## src/rtl/lcd_pkg.sv

```systemverilog
// lcd_pkg: shared constants, state encoding and parameter-byte helper for the LCD rectangle scheduler.
package lcd_pkg;
  localparam logic [7:0] CMD_CASET = 8'h2A;
  localparam logic [7:0] CMD_RASET = 8'h2B;
  localparam logic [7:0] CMD_RAMWR = 8'h2C;
  localparam int H_RES_DEF = 240;
  localparam int V_RES_DEF = 320;
  localparam logic DC_CMD = 1'b0;
  localparam logic DC_DATA = 1'b1;
  typedef enum logic [3:0] {IDLE, GRANT, CASET, CASET_P, RASET, RASET_P, RAMWR, PIXEL, DONE} state_t;
  function automatic logic [8:0] param_byte(input logic [1:0] i, input logic [8:0] a, input logic [8:0] b);
    return {DC_DATA, i == 2'd0 ? {7'd0, a[8]} : i == 2'd1 ? a[7:0] : i == 2'd2 ? {7'd0, b[8]} : b[7:0]};
  endfunction
endpackage

```

## src/rtl/lcd_rect_scheduler_if.sv

```systemverilog
// lcd_rect_scheduler_if: client request bus plus the byte-writer handshake.
interface lcd_rect_scheduler_if #(parameter int N_REQ = 2);
  logic [N_REQ-1:0] req_valid;
  logic [N_REQ-1:0] req_ready;
  logic [N_REQ*9-1:0] req_x0;
  logic [N_REQ*9-1:0] req_x1;
  logic [N_REQ*9-1:0] req_y0;
  logic [N_REQ*9-1:0] req_y1;
  logic [N_REQ*16-1:0] req_color;
  logic [8:0] lcd_data;
  logic lcd_en;
  logic lcd_wr_done;
  modport slave (input req_valid, req_x0, req_x1, req_y0, req_y1, req_color, lcd_wr_done, output req_ready, lcd_data, lcd_en);
  modport master (output req_valid, req_x0, req_x1, req_y0, req_y1, req_color, lcd_wr_done, input req_ready, lcd_data, lcd_en);
endinterface

```

## src/rtl/rr_arbiter.sv

```systemverilog
// rr_arbiter: round-robin pick of the first requester at or after the priority pointer.
module rr_arbiter #(
  parameter int N_REQ = 2,
  localparam int IW = $clog2(N_REQ)
) (
  input  logic clk_50MHz,
  input  logic rst,
  input  logic [N_REQ-1:0] req,
  input  logic adv,
  output logic [N_REQ-1:0] gnt,
  output logic [IW-1:0] idx
);
  logic [IW-1:0] ptr;
  logic [IW-1:0] c;
  logic found;
  always_comb begin
    idx = '0;
    found = 1'b0;
    c = '0;
    for (int i = 0; i < N_REQ; i++) begin
      c = IW'((int'(ptr) + i) % N_REQ);
      if (!found && req[c]) begin
        found = 1'b1;
        idx = c;
      end
    end
    gnt = '0;
    if (found) gnt[idx] = 1'b1;
  end
  always_ff @(posedge clk_50MHz or posedge rst)
    if (rst) ptr <= '0;
    else if (adv) ptr <= idx == IW'(N_REQ - 1) ? '0 : idx + 1'b1;
endmodule

```

## src/rtl/lcd_rect_scheduler.sv

```systemverilog
// lcd_rect_scheduler: arbitrates rectangle fills and streams CASET/RASET/RAMWR plus
// solid RGB565 pixels through the shared byte writer.
module lcd_rect_scheduler import lcd_pkg::*; #(
  parameter int N_REQ = 2,
  parameter int H_RES = H_RES_DEF,
  parameter int V_RES = V_RES_DEF,
  localparam int IW = $clog2(N_REQ)
) (
  input  logic clk_50MHz,
  input  logic rst,
  input  logic init_done,
  lcd_rect_scheduler_if.slave bus,
  output logic busy,
  output logic [IW-1:0] grant_id,
  output logic done,
  output logic err
);
  localparam logic [8:0] XMAX = 9'(H_RES - 1);
  localparam logic [8:0] YMAX = 9'(V_RES - 1);
  state_t state;
  logic [8:0] x0, x1, y0, y1, sx0, sx1, sy0, sy1, w, h;
  logic [15:0] color, scol;
  logic [16:0] npix;
  logic [1:0] pidx;
  logic phase, bad, sbad, adv, step;
  logic [N_REQ-1:0] gnt;
  logic [IW-1:0] gidx;
  rr_arbiter #(.N_REQ(N_REQ)) u_arb (
    .clk_50MHz(clk_50MHz),
    .rst(rst),
    .req(bus.req_valid),
    .adv(adv),
    .gnt(gnt),
    .idx(gidx)
  );
  assign sx0 = bus.req_x0[9*int'(gidx) +: 9];
  assign sx1 = bus.req_x1[9*int'(gidx) +: 9];
  assign sy0 = bus.req_y0[9*int'(gidx) +: 9];
  assign sy1 = bus.req_y1[9*int'(gidx) +: 9];
  assign scol = bus.req_color[16*int'(gidx) +: 16];
  assign sbad = sx0 > sx1 || sx1 > XMAX || sy0 > sy1 || sy1 > YMAX;
  assign adv = state == IDLE && init_done && |bus.req_valid;
  assign step = bus.lcd_en && bus.lcd_wr_done;
  assign w = x1 - x0 + 9'd1;
  assign h = y1 - y0 + 9'd1;
  // Request fields are captured on the accept edge so the client may drop them right after req_ready.
  always_ff @(posedge clk_50MHz or posedge rst)
    if (rst) begin
      state <= IDLE;
      bus.req_ready <= '0;
      bus.lcd_data <= '0;
      bus.lcd_en <= 1'b0;
      busy <= 1'b0;
      grant_id <= '0;
      done <= 1'b0;
      err <= 1'b0;
      {x0, x1, y0, y1} <= '0;
      color <= '0;
      npix <= '0;
      pidx <= '0;
      phase <= 1'b0;
      bad <= 1'b0;
    end else begin
      bus.req_ready <= '0;
      done <= 1'b0;
      err <= 1'b0;
      case (state)
        IDLE: if (adv) begin
          state <= GRANT;
          bus.req_ready <= gnt;
          grant_id <= gidx;
          {x0, x1, y0, y1} <= {sx0, sx1, sy0, sy1};
          color <= scol;
          bad <= sbad;
          err <= sbad;
          busy <= !sbad;
        end
        GRANT: if (bad) state <= IDLE;
        else begin
          state <= CASET;
          npix <= 17'(w) * 17'(h);
          bus.lcd_en <= 1'b1;
          bus.lcd_data <= {DC_CMD, CMD_CASET};
        end
        CASET: if (step) begin
          state <= CASET_P;
          pidx <= 2'd0;
          bus.lcd_data <= param_byte(2'd0, x0, x1);
        end
        CASET_P: if (step) begin
          pidx <= pidx + 2'd1;
          state <= pidx == 2'd3 ? RASET : CASET_P;
          bus.lcd_data <= pidx == 2'd3 ? {DC_CMD, CMD_RASET} : param_byte(pidx + 2'd1, x0, x1);
        end
        RASET: if (step) begin
          state <= RASET_P;
          pidx <= 2'd0;
          bus.lcd_data <= param_byte(2'd0, y0, y1);
        end
        RASET_P: if (step) begin
          pidx <= pidx + 2'd1;
          state <= pidx == 2'd3 ? RAMWR : RASET_P;
          bus.lcd_data <= pidx == 2'd3 ? {DC_CMD, CMD_RAMWR} : param_byte(pidx + 2'd1, y0, y1);
        end
        RAMWR: if (step) begin
          state <= PIXEL;
          phase <= 1'b0;
          bus.lcd_data <= {DC_DATA, color[15:8]};
        end
        PIXEL: if (step) begin
          phase <= ~phase;
          if (!phase) bus.lcd_data <= {DC_DATA, color[7:0]};
          else begin
            npix <= npix - 17'd1;
            if (npix == 17'd1) begin
              state <= DONE;
              bus.lcd_en <= 1'b0;
              done <= 1'b1;
              busy <= 1'b0;
            end else bus.lcd_data <= {DC_DATA, color[15:8]};
          end
        end
        DONE: state <= IDLE;
        default: state <= IDLE;
      endcase
    end
endmodule

```

## src/flat_wrapper.sv

```systemverilog
// flat-port wrapper written by rule: the top's interface ports become plain ports
module lcd_rect_scheduler_flat import lcd_pkg::*;
#(
  parameter int N_REQ = 2,
  parameter int H_RES = H_RES_DEF,
  parameter int V_RES = V_RES_DEF,
  localparam int IW = $clog2(N_REQ)
)
  (clk_50MHz, rst, init_done, busy, grant_id, done, err, bus_req_valid, bus_req_x0, bus_req_x1, bus_req_y0, bus_req_y1, bus_req_color, bus_lcd_wr_done, bus_req_ready, bus_lcd_data, bus_lcd_en);
  lcd_rect_scheduler_if #(.N_REQ(N_REQ)) bus_i ();
  input  logic clk_50MHz;
  input  logic rst;
  input  logic init_done;
  output logic busy;
  output logic [IW-1:0] grant_id;
  output logic done;
  output logic err;
  input wire logic [$bits(bus_i.req_valid)-1:0] bus_req_valid;
  input wire logic [$bits(bus_i.req_x0)-1:0] bus_req_x0;
  input wire logic [$bits(bus_i.req_x1)-1:0] bus_req_x1;
  input wire logic [$bits(bus_i.req_y0)-1:0] bus_req_y0;
  input wire logic [$bits(bus_i.req_y1)-1:0] bus_req_y1;
  input wire logic [$bits(bus_i.req_color)-1:0] bus_req_color;
  input wire logic [$bits(bus_i.lcd_wr_done)-1:0] bus_lcd_wr_done;
  output wire logic [$bits(bus_i.req_ready)-1:0] bus_req_ready;
  output wire logic [$bits(bus_i.lcd_data)-1:0] bus_lcd_data;
  output wire logic [$bits(bus_i.lcd_en)-1:0] bus_lcd_en;
  assign bus_i.req_valid = bus_req_valid;
  assign bus_i.req_x0 = bus_req_x0;
  assign bus_i.req_x1 = bus_req_x1;
  assign bus_i.req_y0 = bus_req_y0;
  assign bus_i.req_y1 = bus_req_y1;
  assign bus_i.req_color = bus_req_color;
  assign bus_i.lcd_wr_done = bus_lcd_wr_done;
  assign bus_req_ready = bus_i.req_ready;
  assign bus_lcd_data = bus_i.lcd_data;
  assign bus_lcd_en = bus_i.lcd_en;
  lcd_rect_scheduler #(.N_REQ(N_REQ), .H_RES(H_RES), .V_RES(V_RES)) u_core (.clk_50MHz(clk_50MHz), .rst(rst), .init_done(init_done), .bus(bus_i), .busy(busy), .grant_id(grant_id), .done(done), .err(err));
endmodule
```

## config.mk

```make
export PLATFORM = asap7
export DESIGN_NAME = lcd_rect_scheduler_flat
export DESIGN_NICKNAME = d
export VERILOG_FILES = /design/src/rtl/lcd_pkg.sv /design/src/rtl/lcd_rect_scheduler_if.sv /design/src/rtl/rr_arbiter.sv /design/src/rtl/lcd_rect_scheduler.sv /design/src/flat_wrapper.sv
export SDC_FILE = /design/constraint.sdc
export NUM_CORES = 1
export LEC_CHECK = 0
export BUFFER_PORTS_ARGS = -buffer_cell BUFx2_ASAP7_75t_R
export CAP_MARGIN = 20
export CORE_ASPECT_RATIO = 1.4
export CORE_UTILIZATION = 28
export CORNER = WC
export CTS_BUF_LIST = BUFx8_ASAP7_75t_R
export DETAILED_ROUTE_END_ITERATION = 8
export PLACE_DENSITY_LB_ADDON = 0.3
export REMOVE_ABC_BUFFERS = 1
export SYNTH_ARGS = -nofsm -noshare
export SYNTH_HDL_FRONTEND = slang
export SYNTH_SLANG_ARGS = --single-unit
```

## constraint.sdc

```tcl
# times in ps, capacitances in fF
create_clock -name clk_50MHz -period 3630 [get_ports clk_50MHz]
set_clock_uncertainty 5 [all_clocks]
set_input_delay 181.5 -clock clk_50MHz [delete_from_list [all_inputs] [get_ports clk_50MHz]]
set_output_delay 181.5 -clock clk_50MHz [all_outputs]
set_load 5 [all_outputs]
```

==> metrics.md, run 1 <==
| Metric | Value |
|---|---|
| Register area share after synthesis | `24.7%` |
| Warnings from Yosys | `1` |
| PnR worst setup slack | `2054 ps` |
| Post-CTS sizing | `0` |
| DP HPWL | `2750 um` |
| RSZ-0062 raised after global routing | `false` |
| Dominant synthesized flop cell | `DFFASRHQNx1` |
| Overflow after GRT | `0` |
| Area grow syn2layout | `11.9%` |
| Vias | `~11000` |
| Vias/cell | `between 6 and 7` |
| Drt pass-1 iters | `4` |
| Wirelength per Cell | `roughly 2.2 um` |
| Max-slew headroom | `16.5%` |
| Final setup viols | `0` |
| Status | `finished, final reports clean` |
| Nature of the critical path endpoint | `register` |
| GPL Wtd Cong | `about 0.57` |
| Skew-Pair Late Insertion Delay | `83 ps` |
| Slowest stage delay, CP | `172 ps` |
| Setup CP Type | `reg -> reg` |
| Ys async rst share | `100%` |
| Initial core utilization | `28.3%` |
| Die H | `approximately 29 um` |
| Clock Tree Root | `BUFx8` |
| Slew Limit Fails | `0` |
| CTS Buf Count | `9` |
| R2R Setup Slk | `2054 ps` |
| Routed WL | `roughly 3400 um` |
| Total of max-cap violations | `0` |
| Final Net Count | `roughly 1500` |
| H-tree lvl count | `3` |
| CTS clk-pin slew, worst paths | `28 ps` |
| Worst Path Buf+Inv | `5` |
| Setup TNS | `0 ps` |
| Synth cell types | `47` |
| CP max-delay cell | `FAx1` |
| Num Clock Sinks | `94` |
| Worst min-delay path class | `reg -> reg` |
| Vias in the first global route | `10100` |
| Antenna-violating nets left | `0` |
| Mean area per synthesized cell | `around 0.12 sq um` |
| Most frequent cells in the layout | `153 x INVx1, 130 x BUFx2, 129 x AND2x2, 104 x AO21x1, 102 x NAND2x1` |
| CTS Hold Buffers Added | `0` |
| Share of layout cells above drive strength 1 | `39.4%` |
| Residual DRC count | `0` |
| Core area | `a little over 500 sq um` |
| Total track usage | `between 6 and 7%` |
| Hold violation count in the final report | `0` |
| Clock Path Buffers | `2` |
| Syn Std Cell Area | `144 sq um` |
| Full die area | `612 sq um` |
| Critical Path AT | `approximately 1600 ps` |
| Cell count after synthesis | `~1200` |
| Most common cell after layout, fill and taps aside | `INVx1` |
| Cell family with most CP delay | `adder cells` |
| Io pins | `126` |
| Tmin final | `1576 ps` |
| # Post-CTS Setup Buffers | `0` |
| Critical Path Fanout Max | `9` |
| TritonCTS clock tree | `built` |
| IO buf count | `125` |
| Worst-Margin Slew | `267 ps` |
| Chip Width | `between 20 and 25 um` |
| N_diodes | `0` |
| Pre-CTS setup slack | `2050 ps` |
| Fmax | `0.634 GHz` |
| Crit share post-route | `between 40% and 50%` |
| Startpoint Class | `register` |
| First-pass GRT wire length | `5330 um` |
| Yosys reg bits | `94` |
| Starting DRC count in detailed routing | `208` |
| Largest net degree at the start of global routing | `99` |
| Row Count | `99` |
| CP Data Required Time | `3680 ps` |
-- path summary, 6_finish.rpt --
check / end / cells past startpoint / start
setup / recovery: u_core.npix[15] / 28 / u_core.x1[1]
setup reg to reg: u_core.npix[15] / 28 / u_core.x1[1]
hold reg to reg: u_core.bus.lcd_data[1] / 1 / u_core.bus.lcd_data[1]
min in group asynchronous: u_core.done / 2 / rst
hold / removal: u_core.bus.lcd_data[1] / 1 / u_core.bus.lcd_data[1]
max in group asynchronous: u_core.y1[1] / 3 / rst
-- logic make-up after synthesis --
logic type	share of synthesized area (%)
and+or+nand+nor	24.0
AOI/OAI and AO/OA	24.2
buffers and inverters	8.10
xor gates and xnor gates	10.6
DFF	24.7
adders and majority gates	8.42
other	0.0303
-- flip-flops by register name (all words and copies together) (netlist names), 2 cells and up --
register,cells
u_core.pidx,2
u_core.npix,17
u_core.y1,9
u_core.color,16
u_core.bus.req_ready,2
u_core.x1,9
u_core.y0,9
u_core.x0,9
u_core.bus.lcd_data,9
u_core.state,4
-- area by class of cell --
| class | count | area, sq um |
|---|---|---|
| fillers | 2481 | 349 |
| multi-input cells | 866 | 97.0 |
| clock buffers | 9 | 1.57 |
| clock inverters | 6 | 0.773 |
| repair buffers | 132 | 9.74 |
| well taps | 198 | 5.77 |
| inverters | 156 | 6.91 |
| flip-flops and latches | 94 | 35.6 |
| tie cells | 94 | 4.11 |
-- cell usage after synthesis (11+ instances only) --
cell type	count	area, sq um
INVx1	154	6.74
AND2x2	129	11.3
AO21x1	104	9.10
NAND2x1	102	8.92
DFFASRHQNx1	94	35.6
OA21x2	91	9.29
XNOR2x2	67	10.7
BUFx2	53	3.86
AND3x1	50	4.37
FAx1	48	9.80
NOR2x1	37	3.24
AOI21x1	27	3.15
OA211x2	27	3.15
OR3x1	25	2.19
XOR2x2	23	3.69
MAJx2	18	2.36
OAI21x1	16	1.87
AND4x1	13	1.33
AO221x1	13	1.90
OR2x2	11	0.962
-- stage by stage --
stage	hold WS [ps]	utilization [%]	instance area (sq um)	cells
after floorplan	75.4	-	144	1210
after global placement	81.0	31.1	159	1540
after detailed placement	79.1	31.1	159	1540
after CTS	80.6	31.6	162	1555
after global routing	82.2	31.6	162	1555
final	79.3	31.6	162	1555
-- worst register-to-register path, delay by kind of cell, from the launching register on --
family / cells / stage delay, ps
buffers and inverters: 5 / 136
adders and majority gates: 6 / 495
xor gates and xnor gates: 3 / 181
and+or+nand+nor: 4 / 185
AOI/OAI and AO/OA: 10 / 412
DFF: 1 / 137
-- layer usage --
| metal | GRT usage, % | up-vias | wire length (um) |
|---|---|---|---|
| M5 | 1.91 | 0 | 101 |
| M4 | 1.51 | 56 | 202 |
| M7 | 0 | - | 0 |
| M6 | 0 | 0 | 0 |
| M2 | 13.9 | 5984 | 1250 |
| M3 | 15.4 | 421 | 1860 |
| M1 | - | 4057 | - |
Power of run 1 is not shown: default switching activity piles up to over one toggle a cycle in this logic, so the estimate is an artifact.
==> run 2: changes to the inputs <==
- clock period: 3630 -> 1500 ps (I/O delays scaled with it)
==> metrics.md, run 2 (same netlist as run 1, synthesis figures left out) <==
| Metric | Value |
|---|---|
| Tmin final | `1456 ps (was 1576 ps)` |
| Starting DRC count in detailed routing | `250 (was 208)` |
| IO buf count | `125 (unchanged)` |
| Worst-Margin Slew | `280 ps (was 267 ps)` |
| Share of layout cells above drive strength 1 | `41.8% (was 39.4%)` |
| Clock Path Buffers | `2 (unchanged)` |
| DP HPWL | `2800 um (was 2750 um)` |
| Most common cell after layout, fill and taps aside | `BUFx2 (was INVx1)` |
| Max-slew headroom | `12.4% (was 16.5%)` |
| Cell count of the worst reg-to-reg path | `28 (unchanged)` |
| Vias in the first global route | `9994 (was 10100)` |
| Critical Path Fanout Max | `5 (was 9)` |
| Cell family with most CP delay | `adder cells (unchanged)` |
| R2R Setup Slk | `44 ps (was 2054 ps)` |
| Routed WL | `3420 um (was 3410 um)` |
| Wirelength per Cell | `2.12 um (was 2.19 um)` |
| GPL Wtd Cong | `0.555 (was 0.570)` |
| Fin util | `32.5% (was 31.6%)` |
| Num Clock Sinks | `94 (unchanged)` |
| Crit share post-route | `97.1% (was 43.4%)` |
| Most frequent cells in the layout | `174 x BUFx2, 154 x INVx1, 129 x AND2x2, 104 x AO21x1, 100 x NAND2x1 (was 153 x INVx1, 130 x BUFx2, 129 x AND2x2, 104 x AO21x1, 102 x NAND2x1)` |
| H-tree lvl count | `3 (unchanged)` |
| Antenna-violating nets left | `0 (unchanged)` |
| Critical Path AT | `1505 ps (was 1626 ps)` |
| Total track usage | `6.81% (was 6.80%)` |
| Status | `finished, final reports clean (unchanged)` |
| Vias | `10700 (was 10500)` |
| Largest net degree at the start of global routing | `99 (unchanged)` |
| Max FFs per register | `17 (unchanged)` |
| Full die area | `612 sq um (unchanged)` |
| Startpoint Class | `register (unchanged)` |
| N_diodes | `0 (unchanged)` |
| Clock Tree Root | `BUFx8 (unchanged)` |
| Chip Width | `21.2 um (unchanged)` |
| Skew-Pair Late Insertion Delay | `83 ps (about the same)` |
| Final setup viols | `0 (unchanged)` |
| Worst Path Buf+Inv | `5 (unchanged)` |
| Nature of the critical path endpoint | `register (unchanged)` |
| CTS clk-pin slew, worst paths | `32 ps (was 28 ps)` |
| Drt pass-1 iters | `3 (was 4)` |
| RSZ-0062 raised after global routing | `true (was false)` |
| Worst R2R End | `u_core.npix[16] (was u_core.npix[15])` |
| Initial core utilization | `28.3% (unchanged)` |
| Hold violation count in the final report | `0 (unchanged)` |
| Slew Limit Fails | `0 (unchanged)` |
| RR Startpoint | `u_core.x0[1] (was u_core.x1[1])` |
| Die H | `28.9 um (unchanged)` |
| First-pass GRT wire length | `5330 um (about the same)` |
| Worst min-delay path class | `in -> async (was reg -> reg)` |
| Core area | `511 sq um (unchanged)` |
| Biggest regs | `u_core.npix (17), u_core.color (16) (unchanged)` |
| Fmax | `0.687 GHz (was 0.634 GHz)` |
| Total of max-cap violations | `0 (unchanged)` |
| CTS Buf Count | `9 (unchanged)` |
| CP Data Required Time | `1549 ps (was 3680 ps)` |
| Io pins | `126 (unchanged)` |
| Final Net Count | `1564 (was 1511)` |
| Biggest register | `u_core.npix (unchanged)` |
| TritonCTS clock tree | `built (unchanged)` |
| Row Count | `99 (unchanged)` |
| Area grow syn2layout | `15.2% (was 11.9%)` |
| Setup CP Type | `reg -> reg (unchanged)` |
| CP max-delay cell | `FAx1 (unchanged)` |
| Residual DRC count | `0 (unchanged)` |
| CP startpoint | `u_core.x0[1] (was u_core.x1[1])` |
| Overflow after GRT | `0 (unchanged)` |
| Vias/cell | `6.65 (was 6.76)` |
| Slowest stage delay, CP | `110 ps (was 172 ps)` |
## run 2: layout make-up
type / instances / area, sq um
Inverter: 156 / 6.91
Clock buffer: 9 / 1.57
Tap cell: 198 / 5.77
Fill cell: 2505 / 345
Multi-Input combinational cell: 866 / 97.1
Sequential cell: 94 / 35.6
Timing Repair Buffer: 185 / 13.9
Clock inverter: 7 / 1.31
Tie cell: 94 / 4.11
## run 2: layer usage
metal	vias up	track usage (%)	wire, um
M1	4166	-	-
M2	6022	13.7	1210
M3	452	15.8	1910
M4	53	1.60	211
M5	0	1.62	80
M6	0	0	0
M7	-	0	0
## run 2: what timing repair did
action | CTS | global route
setup buffers | 5 | 17
pin swaps | 2 | 20
gates resized for setup | 0 | 3
hold buffers | 0 | 0
cloned | 0 | 0
setup endpoints to repair | 2 | 2
## run 2: metrics by stage
stage	area, sq um	setup slack, ps	hold slack, ps	setup TNS, ps	std cells
3_3_place_gp	162	-27.7	80.9	-45.2	1571
4_1_cts	165	0.844	17.1	0	1592
2_1_floorplan	144	-2.16	75.4	-2.16	1210
5_1_grt	166	-20.3	15.8	-21.3	1609
6_report	166	44.2	19.6	0	1609
3_5_place_dp	162	-46.0	79.2	-80.4	1571
## run 2: worst max path at each step
stage	end	depth (start not counted)
floorplan	u_core.npix[16]	31
global placement	u_core.npix[15]	29
detailed placement	u_core.npix[15]	29
CTS	u_core.npix[16]	28
global route	u_core.npix[16]	30
finish	u_core.npix[16]	28
## run 2: worst reg2reg max path, delay by kind of cell, from the launching register on
family / cells / stage delay, ps
buf+inv: 5 / 152
fa+ha+maj: 10 / 620
flops: 1 / 94
simple gates: 4 / 171
xor+xnor: 4 / 165
compound gates: 5 / 220
Power of run 2 is left out for the same reason.
